===== config.mk =====
export PLATFORM = asap7
export DESIGN_NAME = mem_access_arbiter
export DESIGN_NICKNAME = d
export VERILOG_FILES = /design/src/rtl/mem_access_arbiter.sv
export SDC_FILE = /design/constraint.sdc
export NUM_CORES = 1
export LEC_CHECK = 0
export ABC_AREA = 1
export BUFFER_PORTS_ARGS = -buffer_cell BUFx2_ASAP7_75t_R
export CAP_MARGIN = 20
export CORE_MARGIN = 0.5
export CORE_UTILIZATION = 49
export CORNER = BC
export DETAILED_ROUTE_END_ITERATION = 10
export GPL_ROUTABILITY_DRIVEN = 0
export PLACE_DENSITY = 0.78
export SYNTH_ARGS = -nofsm -noshare
export SYNTH_HDL_FRONTEND = slang
export SYNTH_SLANG_ARGS = --single-unit

===== constraint.sdc =====
# times in ps, capacitances in fF
create_clock -name clk -period 180 [get_ports clk]
set_input_delay 9 -clock clk [delete_from_list [all_inputs] [get_ports clk]]
set_output_delay 9 -clock clk [all_outputs]
set_load 2 [all_outputs]

===== src/rtl/mem_access_arbiter.sv =====
// Purpose: shares one single-port memory array between two requesters and drives its rw/sleep controls.
// Latency: ack two cycles after a request seen in IDLE; from SLEEP WAKE_CYCLES+3 cycles.
// Backpressure: a requester holds req until its one-cycle ack; losers wait. Macro MEM_ARB_FIXED_PRIORITY_EN selects fixed priority.
module mem_access_arbiter #(
  parameter int ADDR_W      = 4,
  parameter int DATA_W      = 8,
  parameter int IDLE_CYCLES = 4,
  parameter int WAKE_CYCLES = 2
) (
  input  logic              clk,
  input  logic              _rst,
  input  logic              req0,
  input  logic              we0,
  input  logic [ADDR_W-1:0] addr0,
  input  logic [DATA_W-1:0] wdata0,
  input  logic              req1,
  input  logic              we1,
  input  logic [ADDR_W-1:0] addr1,
  input  logic [DATA_W-1:0] wdata1,
  output logic              ack0,
  output logic              ack1,
  output logic [DATA_W-1:0] rdata,
  output logic              mem_rw,
  output logic              mem_sleep,
  output logic [ADDR_W-1:0] mem_addr,
  output logic [DATA_W-1:0] mem_din,
  input  logic [DATA_W-1:0] mem_dout
);

  typedef enum logic [1:0] {
    ST_SLEEP  = 2'd0,
    ST_WAKE   = 2'd1,
    ST_IDLE   = 2'd2,
    ST_ACCESS = 2'd3
  } state_t;

  // Idle counter must be able to hold IDLE_CYCLES; wake counter counts 0..WAKE_CYCLES-1.
  localparam int IC_W = (IDLE_CYCLES > 0) ? $clog2(IDLE_CYCLES + 1) : 1;
  localparam int WC_W = (WAKE_CYCLES > 1) ? $clog2(WAKE_CYCLES) : 1;
  localparam logic [IC_W-1:0] IDLE_LAST = IC_W'(IDLE_CYCLES);
  localparam logic [WC_W-1:0] WAKE_LAST = WC_W'(WAKE_CYCLES - 1);

  state_t          state;
  logic [IC_W-1:0] idle_cnt;
  logic [WC_W-1:0] wake_cnt;
  logic            win;
  logic            eff0;
  logic            eff1;
  logic            grant_vld;
  logic            grant_sel;
`ifndef MEM_ARB_FIXED_PRIORITY_EN
  logic            rr_ptr;
`endif

  // Winner selection; a requester is masked during its own ack cycle so a held req is not re-granted.
  always_comb begin
    eff0 = req0 & ~ack0;
    eff1 = req1 & ~ack1;
`ifdef MEM_ARB_FIXED_PRIORITY_EN
    // A held req0 (even while masked) keeps requester 1 out, so requester 0 owns the array while it asks.
    grant_vld = eff0 | (eff1 & ~req0);
    grant_sel = ~eff0;
`else
    grant_vld = eff0 | eff1;
    grant_sel = (eff0 & eff1) ? rr_ptr : eff1;
`endif
  end

  // Access sequencer and power FSM; every output is a register updated here.
  always_ff @(posedge clk or negedge _rst) begin
    if (!_rst) begin
      state     <= ST_SLEEP;
      mem_sleep <= 1'b1;
      mem_rw    <= 1'b0;
      mem_addr  <= '0;
      mem_din   <= '0;
      ack0      <= 1'b0;
      ack1      <= 1'b0;
      rdata     <= '0;
      win       <= 1'b0;
      idle_cnt  <= '0;
      wake_cnt  <= '0;
`ifndef MEM_ARB_FIXED_PRIORITY_EN
      rr_ptr    <= 1'b0;
`endif
    end else begin
      ack0 <= 1'b0;
      ack1 <= 1'b0;
      case (state)
        ST_SLEEP: begin
          if (req0 | req1) begin
            state     <= ST_WAKE;
            mem_sleep <= 1'b0;
            wake_cnt  <= '0;
          end
        end
        ST_WAKE: begin
          if (wake_cnt == WAKE_LAST) begin
            state    <= ST_IDLE;
            wake_cnt <= '0;
            idle_cnt <= '0;
          end else begin
            wake_cnt <= wake_cnt + 1'b1;
          end
        end
        ST_IDLE: begin
          // Timeout is checked first: a request arriving as the counter expires waits for the next wake.
          if ((IDLE_CYCLES != 0) && (idle_cnt == IDLE_LAST)) begin
            state     <= ST_SLEEP;
            mem_sleep <= 1'b1;
            idle_cnt  <= '0;
          end else if (grant_vld) begin
            state    <= ST_ACCESS;
            win      <= grant_sel;
            mem_rw   <= grant_sel ? we1 : we0;
            mem_addr <= grant_sel ? addr1 : addr0;
            mem_din  <= grant_sel ? wdata1 : wdata0;
            idle_cnt <= '0;
`ifndef MEM_ARB_FIXED_PRIORITY_EN
            rr_ptr   <= ~grant_sel;
`endif
          end else if (IDLE_CYCLES != 0) begin
            idle_cnt <= idle_cnt + 1'b1;
          end
        end
        ST_ACCESS: begin
          if (!mem_rw) begin
            rdata <= mem_dout;
          end
          ack0  <= ~win;
          ack1  <= win;
          state <= ST_IDLE;
        end
        default: begin
          state     <= ST_SLEEP;
          mem_sleep <= 1'b1;
        end
      endcase
    end
  end

endmodule


==> results of run 1 <==
[cells in the final DEF, fill, tap and decap left out]
| cell type | n |
|---|---|
| AND2x2 | 3 |
| AND3x1 | 5 |
| AO21x1 | 8 |
| AOI21x1 | 17 |
| AOI22x1 | 2 |
| BUFx12 | 2 |
| BUFx2 | 112 |
| BUFx3 | 10 |
| BUFx6f | 1 |
| BUFx8 | 1 |
| DFFASRHQNx1 | 32 |
| INVx1 | 61 |
| INVx5 | 1 |
| INVx6 | 1 |
| NAND2x1 | 21 |
| NAND2x2 | 18 |
| NAND3x1 | 2 |
| NOR2x1 | 28 |
| NOR2x2 | 2 |
| OAI21x1 | 21 |
| OR2x2 | 1 |
| OR2x4 | 1 |
| TIEHIx1 | 32 |
| XOR2x2 | 1 |
[worst max-delay path, delay by kind of cell (launching register included)]
kind                   cells  cell delay, ps
buffers and inverters      2              36
DFF                        1              55
AOI/OAI and AO/OA          2              30
and+or+nand+nor            3              39
[sequential cells by signal, summed over array words and instances, names as in the netlist]
register / count
mem_sleep: 1
wake_cnt: 1
rr_ptr: 1
mem_rw: 1
state: 2
ack0: 1
ack1: 1
mem_din: 8
win: 1
mem_addr: 4
rdata: 8
idle_cnt: 3
[metrics by stage]
stage                     hold WS, ps  std cells  util (%)
after global routing             2.75        439      71.3
after detailed placement         24.0        385      63.8
after global placement           23.8        385      63.8
final                            2.72        439      71.3
after floorplan                 -16.8        267         -
after CTS                        1.86        439      71.3
[logic make-up after synthesis]
family	after synthesis
compound gates	48
xor+xnor	1
buf+inv	73
flops	32
other cells	1
simple gates	81
[synthesized netlist by cell type]
| library cell | instances | area (sq um) |
|---|---|---|
| INVx1 | 61 | 2.67 |
| DFFASRHQNx1 | 32 | 12.1 |
| NOR2x1 | 28 | 2.45 |
| NAND2x1 | 21 | 1.84 |
| OAI21x1 | 21 | 2.45 |
| NAND2x2 | 18 | 2.62 |
| AOI21x1 | 17 | 1.98 |
| AO21x1 | 8 | 0.700 |
| AND3x1 | 5 | 0.437 |
| BUFx2 | 5 | 0.365 |
| AND2x2 | 3 | 0.262 |
| AOI22x1 | 2 | 0.292 |
| BUFx12f | 2 | 0.525 |
| BUFx6f | 2 | 0.292 |
| NAND3x1 | 2 | 0.321 |
| NOR2x2 | 2 | 0.292 |
| BUFx3 | 1 | 0.0875 |
| INVx5 | 1 | 0.102 |
| INVx6 | 1 | 0.117 |
| OR2x2 | 1 | 0.0875 |
| OR2x4 | 1 | 0.117 |
| TIEHIx1 | 1 | 0.0437 |
| XOR2x2 | 1 | 0.160 |
[metal layers]
layer,up-vias,track usage [%]
M7,-,0
M6,0,0
M3,120,20.7
M5,0,2.38
M4,22,2.76
M1,950,-
M2,1236,22.0
[final timing paths]
kind,startpoint,to,slack (ps),cells after the start
worst max register to register,state[0],mem_din[3],5,7
max in group asynchronous,_rst,ack1,127,4
worst min register to register,mem_sleep,mem_sleep,40,1
worst min-delay path,req0,mem_sleep,3,4
worst max-delay path,state[0],mem_din[3],5,7
min in group asynchronous,_rst,idle_cnt[0],5,3
[where the power goes]
| part | leakage, uW | switching, uW | internal, uW |
|---|---|---|---|
| Combinational | 0.0162 | 601 | 407 |
| Clock | 0.000826 | 92.3 | 137 |
| Sequential | 0.00360 | 84.8 | 431 |
| Total | 0.0206 | 778 | 974 |
[timing repair]
item	CTS	global route
hold buffers	46	0
hold endpoints to repair	53	0
setup buffers	0	0
endpoints found under the setup margin	0	7
[cell type report]
| class | count | area, sq um | share of cell area, % |
|---|---|---|---|
| Multi-Input combinational cell | 130 | 14.0 | 33.4 |
| Sequential cell | 32 | 12.1 | 29.0 |
| Timing Repair Buffer | 118 | 8.82 | 21.1 |
| Inverter | 63 | 2.89 | 6.89 |
| Tap cell | 56 | 1.63 | 3.90 |
| Tie cell | 32 | 1.40 | 3.34 |
| Clock buffer | 8 | 1.01 | 2.40 |
==> reports/metrics.cfg, run 1 <==
[floorplanning]
num_io_pins = 62
core_area_sq_um = 58.8
start_util_pct = 51.6
dieArea_sq_um = 78.6
die_x_microns = 8.87
fp.dieH_microns = 8.87
num_rows = 28

[power_and_ir_drop]
p_total_uw = 1750
powerDensity_nw_per_um2 = 41800
power_leakage_uw = 0.0206
peakVddDrop_v = 0.0109

[clock_network]
htreeDepth = 2
clock_path_buffers = 2
cts_resized = 0
cts_root_buf = BUFx2
clk_latency_ps = 37
cts_tree = done
cts_buffers = 5
clock_sinks = 32
path_clk_slew_ps = 23

[min_path]
hold_class = input port to flip-flop

[global_route]
grt_pass1_vias = 2361
grt_max_degree = 27
grt_overflow = 0
grt_pass1_wl_microns = 995
grt_usage_pct = 9.84

[sta]
max_clock_freq_ghz = 5.70
postLayoutSetupSlackWorst_ps = 4.69
slew_viol_final = 0
rsz0062_at_grt = true
hold_viol = 0
worstMarginPinSlew_ps = 95.2
period_share_pct = 97.4
setup_violations = 0
finalSetupTns_ps = 0
finClkSkew_ps = 2.68
slew-limit-headroom_pct = 70.3
min_period_ps = 175

[synth]
ys_ff_latch = 32
synthAdderAreaFrac_pct = 0
synth_xor_area_share_pct = 0.529
synth_compound_area_share_pct = 17.9
synth_seq_area_share_pct = 40.0
avgSynthCellArea_sq_um = 0.129
synth.distinct_cells = 23
synth_warnings = 1
post_synth_instance_area_sq_um = 30.3
syn_inst = 236
synth_comb_area_leader = simple AND/OR/NAND/NOR gates
synth-simple-area-share_pct = 27.8

[place]
hpwlAfterDp_microns = 393
pre_cts_ws_ps = 9.16
io_buffers = 61
dpl_cell_area_sq_um = 37.5

[setup_path]
worstPathRequired_ps = 204
crit_arrival_ps = 199
cp_max_fo = 8
worstSetupEndpointType = flip-flop
path_cells = INVx5, NOR2x2, OAI21x1, NOR2x2, BUFx3, OAI21x1, NAND2x2
criticalPathCategory = flip-flop to flip-flop
critPathSlowestCell = DFFASRHQNx1
cpPeakStageDelay_ps = 55
start_kind = flip-flop

[detailed_routing]
via_per_inst = 5.30
num_vias = 2328
drc = 0
wl_m2_microns = 213
top_layer = M5
routed-wl-m3_microns = 276
avgRoutedWirePerCell_microns = 1.26
first_pass_iters = 2
drtIter0Drc = 19
wl_microns = 551
detail-route-antenna-nets = 0
wl_m4_microns = 48

[cells_and_area]
finish.instance_area_sq_um = 41.9
fill_cells = 319
syn_to_final_growth_pct = 38.1
diodes = 0
layout.nets = 420
drive_above_1_share_pct = 40.2

[run_status]
status = complete, no violations

[job]
cap_violations = 0

No activity file was read; power rests on OpenSTA's default activity.
==> run 2: changes to the inputs <==
Settings changed: ABC_AREA 1 to unset, CORE_UTILIZATION 49 to 52, PLACE_DENSITY 0.78 to 0.81, REMOVE_ABC_BUFFERS set to 1.
Clock period 180 ps to 190 ps, I/O delays scaled along.
==> reports/metrics.cfg, run 2 <==
[run_status]
status = complete, no violations  ; unchanged

[synth]
synth_seq_area_share_pct = 47.9  ; was 40.0%
synth_compound_area_share_pct = 26.2  ; was 17.9%
syn_inst = 180  ; was 236
synth_comb_area_leader = compound AO/OA/AOI/OAI gates  ; was simple AND/OR/NAND/NOR gates
ys_ff_latch = 32  ; unchanged
async_flop_share_pct = 100  ; unchanged
synth-simple-area-share_pct = 15.8  ; was 27.8%
ys_top_cells_by_count = DFFASRHQNx1 (32), INVx1 (29), OA21x2 (29), AO21x1 (25), OR3x1 (15)  ; was INVx1 (61), DFFASRHQNx1 (32), NOR2x1 (28), NAND2x1 (21), OAI21x1 (21)
post_synth_instance_area_sq_um = 25.3  ; was 30.3 sq um
synth.most_common_cell = DFFASRHQNx1  ; was INVx1
synth_xor_area_share_pct = 0.634  ; was 0.529%
synth_top_area_share_pct = 47.9  ; was 40.0%
ys.flop_type = DFFASRHQNx1  ; unchanged
synthTopCellsByArea = DFFASRHQNx1 (48%), OA21x2 (12%), AO21x1 (8.6%)  ; was DFFASRHQNx1 (40%), INVx1 (8.8%), NAND2x2 (8.6%)
synth.distinct_cells = 29  ; was 23
synth_area_leader_cell = DFFASRHQNx1  ; unchanged
avgSynthCellArea_sq_um = 0.141  ; was 0.129 sq um
synthAdderAreaFrac_pct = 0  ; unchanged
synth_warnings = 1  ; unchanged

[place]
io_buffers = 61  ; unchanged
hpwlAfterDp_microns = 344  ; was 393 microns
dp.cells = 318  ; was 385

[cells_and_area]
reg_top3 = mem_din x8, rdata x8, mem_addr x4  ; unchanged
instances_no_fill = 358  ; was 439
final_util_pct = 75.5  ; was 71.3%
final_cell_mix = BUFx2 (100), DFFASRHQNx1 (32), TIEHIx1 (32)  ; was BUFx2 (112), INVx1 (61), DFFASRHQNx1 (32), TIEHIx1 (32), NOR2x1 (28)
syn_to_final_growth_pct = 39.1  ; was 38.1%
diodes = 0  ; unchanged
layout_commonest_cell = BUFx2  ; unchanged
layout.nets = 346  ; was 420
fill_cells = 259  ; was 319
drive_above_1_share_pct = 48.1  ; was 40.2%

[sta]
hold_viol = 0  ; unchanged
rsz0062_at_grt = false  ; was true
max_clock_freq_ghz = 5.63  ; was 5.70 GHz
worstMarginPinSlew_ps = 89.7  ; was 95.2 ps
slew-limit-headroom_pct = 72.0  ; was 70.3%
setup_violations = 0  ; unchanged
finalSetupTns_ps = 0  ; unchanged
period_share_pct = 93.6  ; was 97.4%
finClkSkew_ps = 3.23  ; was 2.68 ps
slew_viol_final = 0  ; unchanged
min_period_ps = 178  ; was 175 ps

[floorplanning]
start_util_pct = 54.3  ; was 51.6%
fp.dieH_microns = 7.98  ; was 8.87 microns
num_io_pins = 62  ; unchanged
core_area_sq_um = 46.7  ; was 58.8 sq um
dieArea_sq_um = 63.6  ; was 78.6 sq um
die_x_microns = 7.98  ; was 8.87 microns
num_rows = 25  ; was 28

[power_and_ir_drop]
power_leakage_uw = 0.0173  ; was 0.0206 uW
powerDensity_nw_per_um2 = 42700  ; was 41800 nW/um^2
peakVddDrop_v = 0.00825  ; was 0.0109 V

[job]
cap_violations = 0  ; unchanged

[setup_path]
path_delay_family = compound AO/OA/AOI/OAI gates  ; was flip-flops
critPathSlowestCell = DFFASRHQNx1  ; unchanged
worstPathRequired_ps = 214  ; was 204 ps
cpPeakStageDelay_ps = 52  ; was 55 ps
worstSetupEndpointType = flip-flop  ; unchanged
crit_arrival_ps = 201  ; was 199 ps
path_cells = AOI22x1, AOI21x1, NAND2x2, OA21x2  ; was INVx5, NOR2x2, OAI21x1, NOR2x2, BUFx3, OAI21x1, NAND2x2
cp_max_fo = 15  ; was 8
criticalPathCategory = flip-flop to flip-flop  ; unchanged
path_buf_inv = 0  ; was 2
start_kind = flip-flop  ; unchanged

[detailed_routing]
wl_microns = 479  ; was 551 microns
first_pass_iters = 3  ; was 2
avgRoutedWirePerCell_microns = 1.34  ; was 1.26 microns
drtIter0Drc = 19  ; unchanged
via_per_inst = 5.75  ; was 5.30
detail-route-antenna-nets = 0  ; unchanged
num_vias = 2060  ; was 2328
drc = 0  ; unchanged

[min_path]
hold_class = input port to asynchronous set/reset pin  ; was input port to flip-flop

[clock_network]
clock_path_buffers = 2  ; unchanged
cts_tree = done  ; unchanged
cts_buffers = 5  ; unchanged
cts_resized = 0  ; unchanged
clock_sinks = 32  ; unchanged
clk_latency_ps = 37  ; about the same
path_clk_slew_ps = 20  ; was 23 ps
cts_root_buf = BUFx2  ; unchanged
htreeDepth = 2  ; unchanged

[global_route]
grt_max_degree = 27  ; unchanged
grt_pass1_wl_microns = 813  ; was 995 microns
grt_pass1_vias = 1966  ; was 2361
grt_usage_pct = 10.6  ; was 9.84%
grt_overflow = 0  ; unchanged

## run 2: timing repair
item,CTS,global route
hold endpoints to repair,53,0
hold buffers,33,0
setup buffers,0,0
## run 2: cell families after synthesis
| group | after synthesis |
|---|---|
| flip-flops | 32 |
| buffers and inverters | 40 |
| AND/OR/NAND/NOR | 41 |
| other | 1 |
| XOR/XNOR | 1 |
| AO/OA/AOI/OAI | 65 |
## run 2: power by group
part / switching, uW / internal [uW]
Clock: 81.0 / 77.4
Sequential: 74.8 / 423
Combinational: 419 / 428
Total: 575 / 928
## run 2: layer usage
layer / wire [microns] / track usage [%]
M7: 0 / 0
M6: 0 / 0
M5: 24 / 4.27
M4: 53 / 3.73
M3: 240 / 22.0
M2: 161 / 21.8
## run 2: worst register-to-register path, delay by kind of cell (launching register included)
kind	cells	stage delay, ps
AND/OR/NAND/NOR	1	37
flip-flops	1	52
AO/OA/AOI/OAI	3	77
## run 2: path summary, 6_finish.rpt
path | start | endpoint | slack (ps) | cells after the start
worst max-delay path | ack0 | mem_din[1] | 12 | 4
worst min-delay path | _rst | mem_addr[2] | 5 | 3
worst max register to register | ack0 | mem_din[1] | 12 | 4
worst min register to register | idle_cnt[2] | idle_cnt[2] | 41 | 1
max in group asynchronous | _rst | wake_cnt | 134 | 4
min in group clk | mem_dout[1] | rdata[1] | 7 | 4
## run 2: metrics by stage
step | hold slack (ps) | setup WS, ps | area, sq um | power, uW
after floorplan | -16.3 | 15.0 | 25.6 | 1130
final | 4.58 | 12.2 | 35.2 | 1500
after global routing | 5.58 | 6.01 | 35.2 | 1550
after detailed placement | 24.6 | 16.6 | 32.1 | 1340
after CTS | 6.02 | 13.2 | 35.2 | 1510
after global placement | 24.5 | 18.5 | 32.1 | 1330
## run 2: area by class of cell
type	instances	area [sq um]	area share, %
tie cells	32	1.40	3.98
repair buffers	100	7.44	21.1
clock buffers	7	0.671	1.90
flip-flops and latches	32	12.1	34.5
well taps	50	1.46	4.14
inverters	30	1.33	3.77
multi-input cells	107	10.8	30.6
==> run 3: changes to the inputs <==
Settings changed: REMOVE_ABC_BUFFERS 1 to unset.
==> reports/metrics.cfg, run 3 (synthesized netlist as in run 2, its figures left out) <==
[run_status]
status = complete, no violations  ; unchanged

[cells_and_area]
instances_no_fill = 359  ; was 358
diodes = 0  ; unchanged
drive_above_1_share_pct = 48.2  ; was 48.1%
layout_commonest_cell = BUFx2  ; unchanged
final_util_pct = 75.5  ; about the same
final_cell_mix = BUFx2 (100), DFFASRHQNx1 (32), TIEHIx1 (32)  ; unchanged
reg_top3 = mem_din x8, rdata x8, mem_addr x4  ; unchanged
layout.nets = 347  ; was 346
syn_to_final_growth_pct = 39.2  ; was 39.1%
fill_cells = 264  ; was 259

[power_and_ir_drop]
internal-power_uw = 929  ; was 928 uW
p_total_uw = 1510  ; was 1500 uW
peakVddDrop_v = 0.00769  ; was 0.00825 V
swShare_pct = 38.3  ; about the same
pwr-share-seq_pct = 32.8  ; was 33.1%
p_clk_share_pct = 10.4  ; was 10.5%
powerDensity_nw_per_um2 = 42800  ; was 42700 nW/um^2
p_switching_uw = 578  ; was 575 uW
power_leakage_uw = 0.0174  ; was 0.0173 uW
combPwrFrac_pct = 56.8  ; was 56.3%

[sta]
hold_viol = 0  ; unchanged
slew-limit-headroom_pct = 69.7  ; was 72.0%
rsz0062_at_grt = false  ; unchanged
setup_violations = 0  ; unchanged
period_share_pct = 96.6  ; was 93.6%
hold_ws_ps = 3.91  ; was 4.58 ps
finClkSkew_ps = 2.72  ; was 3.23 ps
min_period_ps = 183  ; was 178 ps
slew_viol_final = 0  ; unchanged
finalSetupTns_ps = 0  ; unchanged
worstMarginPinSlew_ps = 97.0  ; was 89.7 ps
max_clock_freq_ghz = 5.45  ; was 5.63 GHz

[place]
dp.cells = 319  ; was 318
hpwlAfterDp_microns = 335  ; was 344 microns
io_buffers = 61  ; unchanged

[detailed_routing]
num_vias = 2033  ; was 2060
first_pass_iters = 4  ; was 3
avgRoutedWirePerCell_microns = 1.35  ; was 1.34 microns
via_per_inst = 5.66  ; was 5.75
drc = 0  ; unchanged
detail-route-antenna-nets = 0  ; unchanged
wl_microns = 484  ; was 479 microns
drtIter0Drc = 34  ; was 19

[clock_network]
hold_buffers = 33  ; unchanged
cts_resized = 0  ; unchanged
cts_buffers = 5  ; unchanged
clk_latency_ps = 36  ; was 37 ps
path_clk_slew_ps = 21  ; was 20 ps
cts_tree = done  ; unchanged
clock_path_buffers = 2  ; unchanged
clock_sinks = 32  ; unchanged
cts_root_buf = BUFx2  ; unchanged
htreeDepth = 2  ; unchanged
cts_setup_buffers = 0  ; unchanged

[setup_path]
path_buf_inv = 0  ; unchanged
critPathSlowestCell = DFFASRHQNx1  ; unchanged
path_cells = AOI22x1, AOI21x1, NAND2x2, OA21x2  ; unchanged
path_delay_family = compound AO/OA/AOI/OAI gates  ; unchanged
crit_arrival_ps = 207  ; was 201 ps
cp_max_fo = 15  ; unchanged
worstSetupEndpointType = flip-flop  ; unchanged
worstPathRequired_ps = 213  ; was 214 ps
start_kind = flip-flop  ; unchanged
cpPeakStageDelay_ps = 53  ; was 52 ps
criticalPathCategory = flip-flop to flip-flop  ; unchanged

[job]
cap_violations = 0  ; unchanged

[global_route]
grt_overflow = 0  ; unchanged
grt_pass1_vias = 1933  ; was 1966
grt_pass1_wl_microns = 804  ; was 813 microns
grt_usage_pct = 10.5  ; was 10.6%
grt_max_degree = 29  ; was 27

[floorplanning]
num_io_pins = 62  ; unchanged
start_util_pct = 54.3  ; unchanged
die_x_microns = 7.98  ; unchanged
dieArea_sq_um = 63.6  ; unchanged
num_rows = 25  ; unchanged
fp.dieH_microns = 7.98  ; unchanged
core_area_sq_um = 46.7  ; unchanged

[min_path]
hold_class = input port to asynchronous set/reset pin  ; unchanged

[run 3: changes by cell type in the layout (fill, tap and decap cells not counted), sizes merged]
cell,previous run,this run
BUF,107,108
[run 3: worst paths after layout]
path / startpoint / endpoint / slack (ps) / cells past startpoint
max in group asynchronous: _rst / ack1 / 134 / 4
worst max register to register: ack0 / mem_din[0] / 7 / 4
min in group clk: mem_dout[3] / rdata[3] / 8 / 3
worst min-delay path: _rst / mem_din[7] / 4 / 3
worst min register to register: rr_ptr / rr_ptr / 40 / 1
worst max-delay path: ack0 / mem_din[0] / 7 / 4
[run 3: worst reg2reg max path, stage delays in order, from the launching register on]
cell         delay (ps)
DFFASRHQNx1          53
AOI22x1              25
AOI21x1              30
NAND2x2              37
OA21x2               26
[run 3: cell type report]
| cell class | instances | area [sq um] | share of cell area (%) |
|---|---|---|---|
| Sequential cell | 32 | 12.1 | 34.4 |
| Tap cell | 50 | 1.46 | 4.14 |
| Clock buffer | 7 | 0.671 | 1.90 |
| Inverter | 30 | 1.33 | 3.76 |
| Timing Repair Buffer | 101 | 7.46 | 21.2 |
| Multi-Input combinational cell | 107 | 10.8 | 30.6 |
| Tie cell | 32 | 1.40 | 3.97 |
[run 3: metal layers]
layer / wire (microns) / global-route usage, % / vias up
M3: 249 / 22.2 / 119
M4: 47 / 4.07 / 37
M7: 0 / 0 / -
M2: 160 / 21.0 / 1059
M1: - / - / 818
M6: 0 / 0 / 0
M5: 26 / 4.12 / 0
[run 3: power by group through the flow]
stage / logic (uW) / registers, uW / clock network [uW]
3_3_place_gp: 828 / 500 / 0
4_1_cts: 854 / 494 / 158
5_1_grt: 890 / 499 / 165
6_report: 855 / 494 / 157
3_5_place_dp: 833 / 503 / 0
2_1_floorplan: 695 / 497 / 0
[run 3: stage by stage]
step	instance area (sq um)	setup WS [ps]
floorplan	26.7	25.1
global placement	32.2	15.8
detailed placement	32.2	11.0
CTS	35.2	7.24
global route	35.2	1.33
finish	35.2	6.54
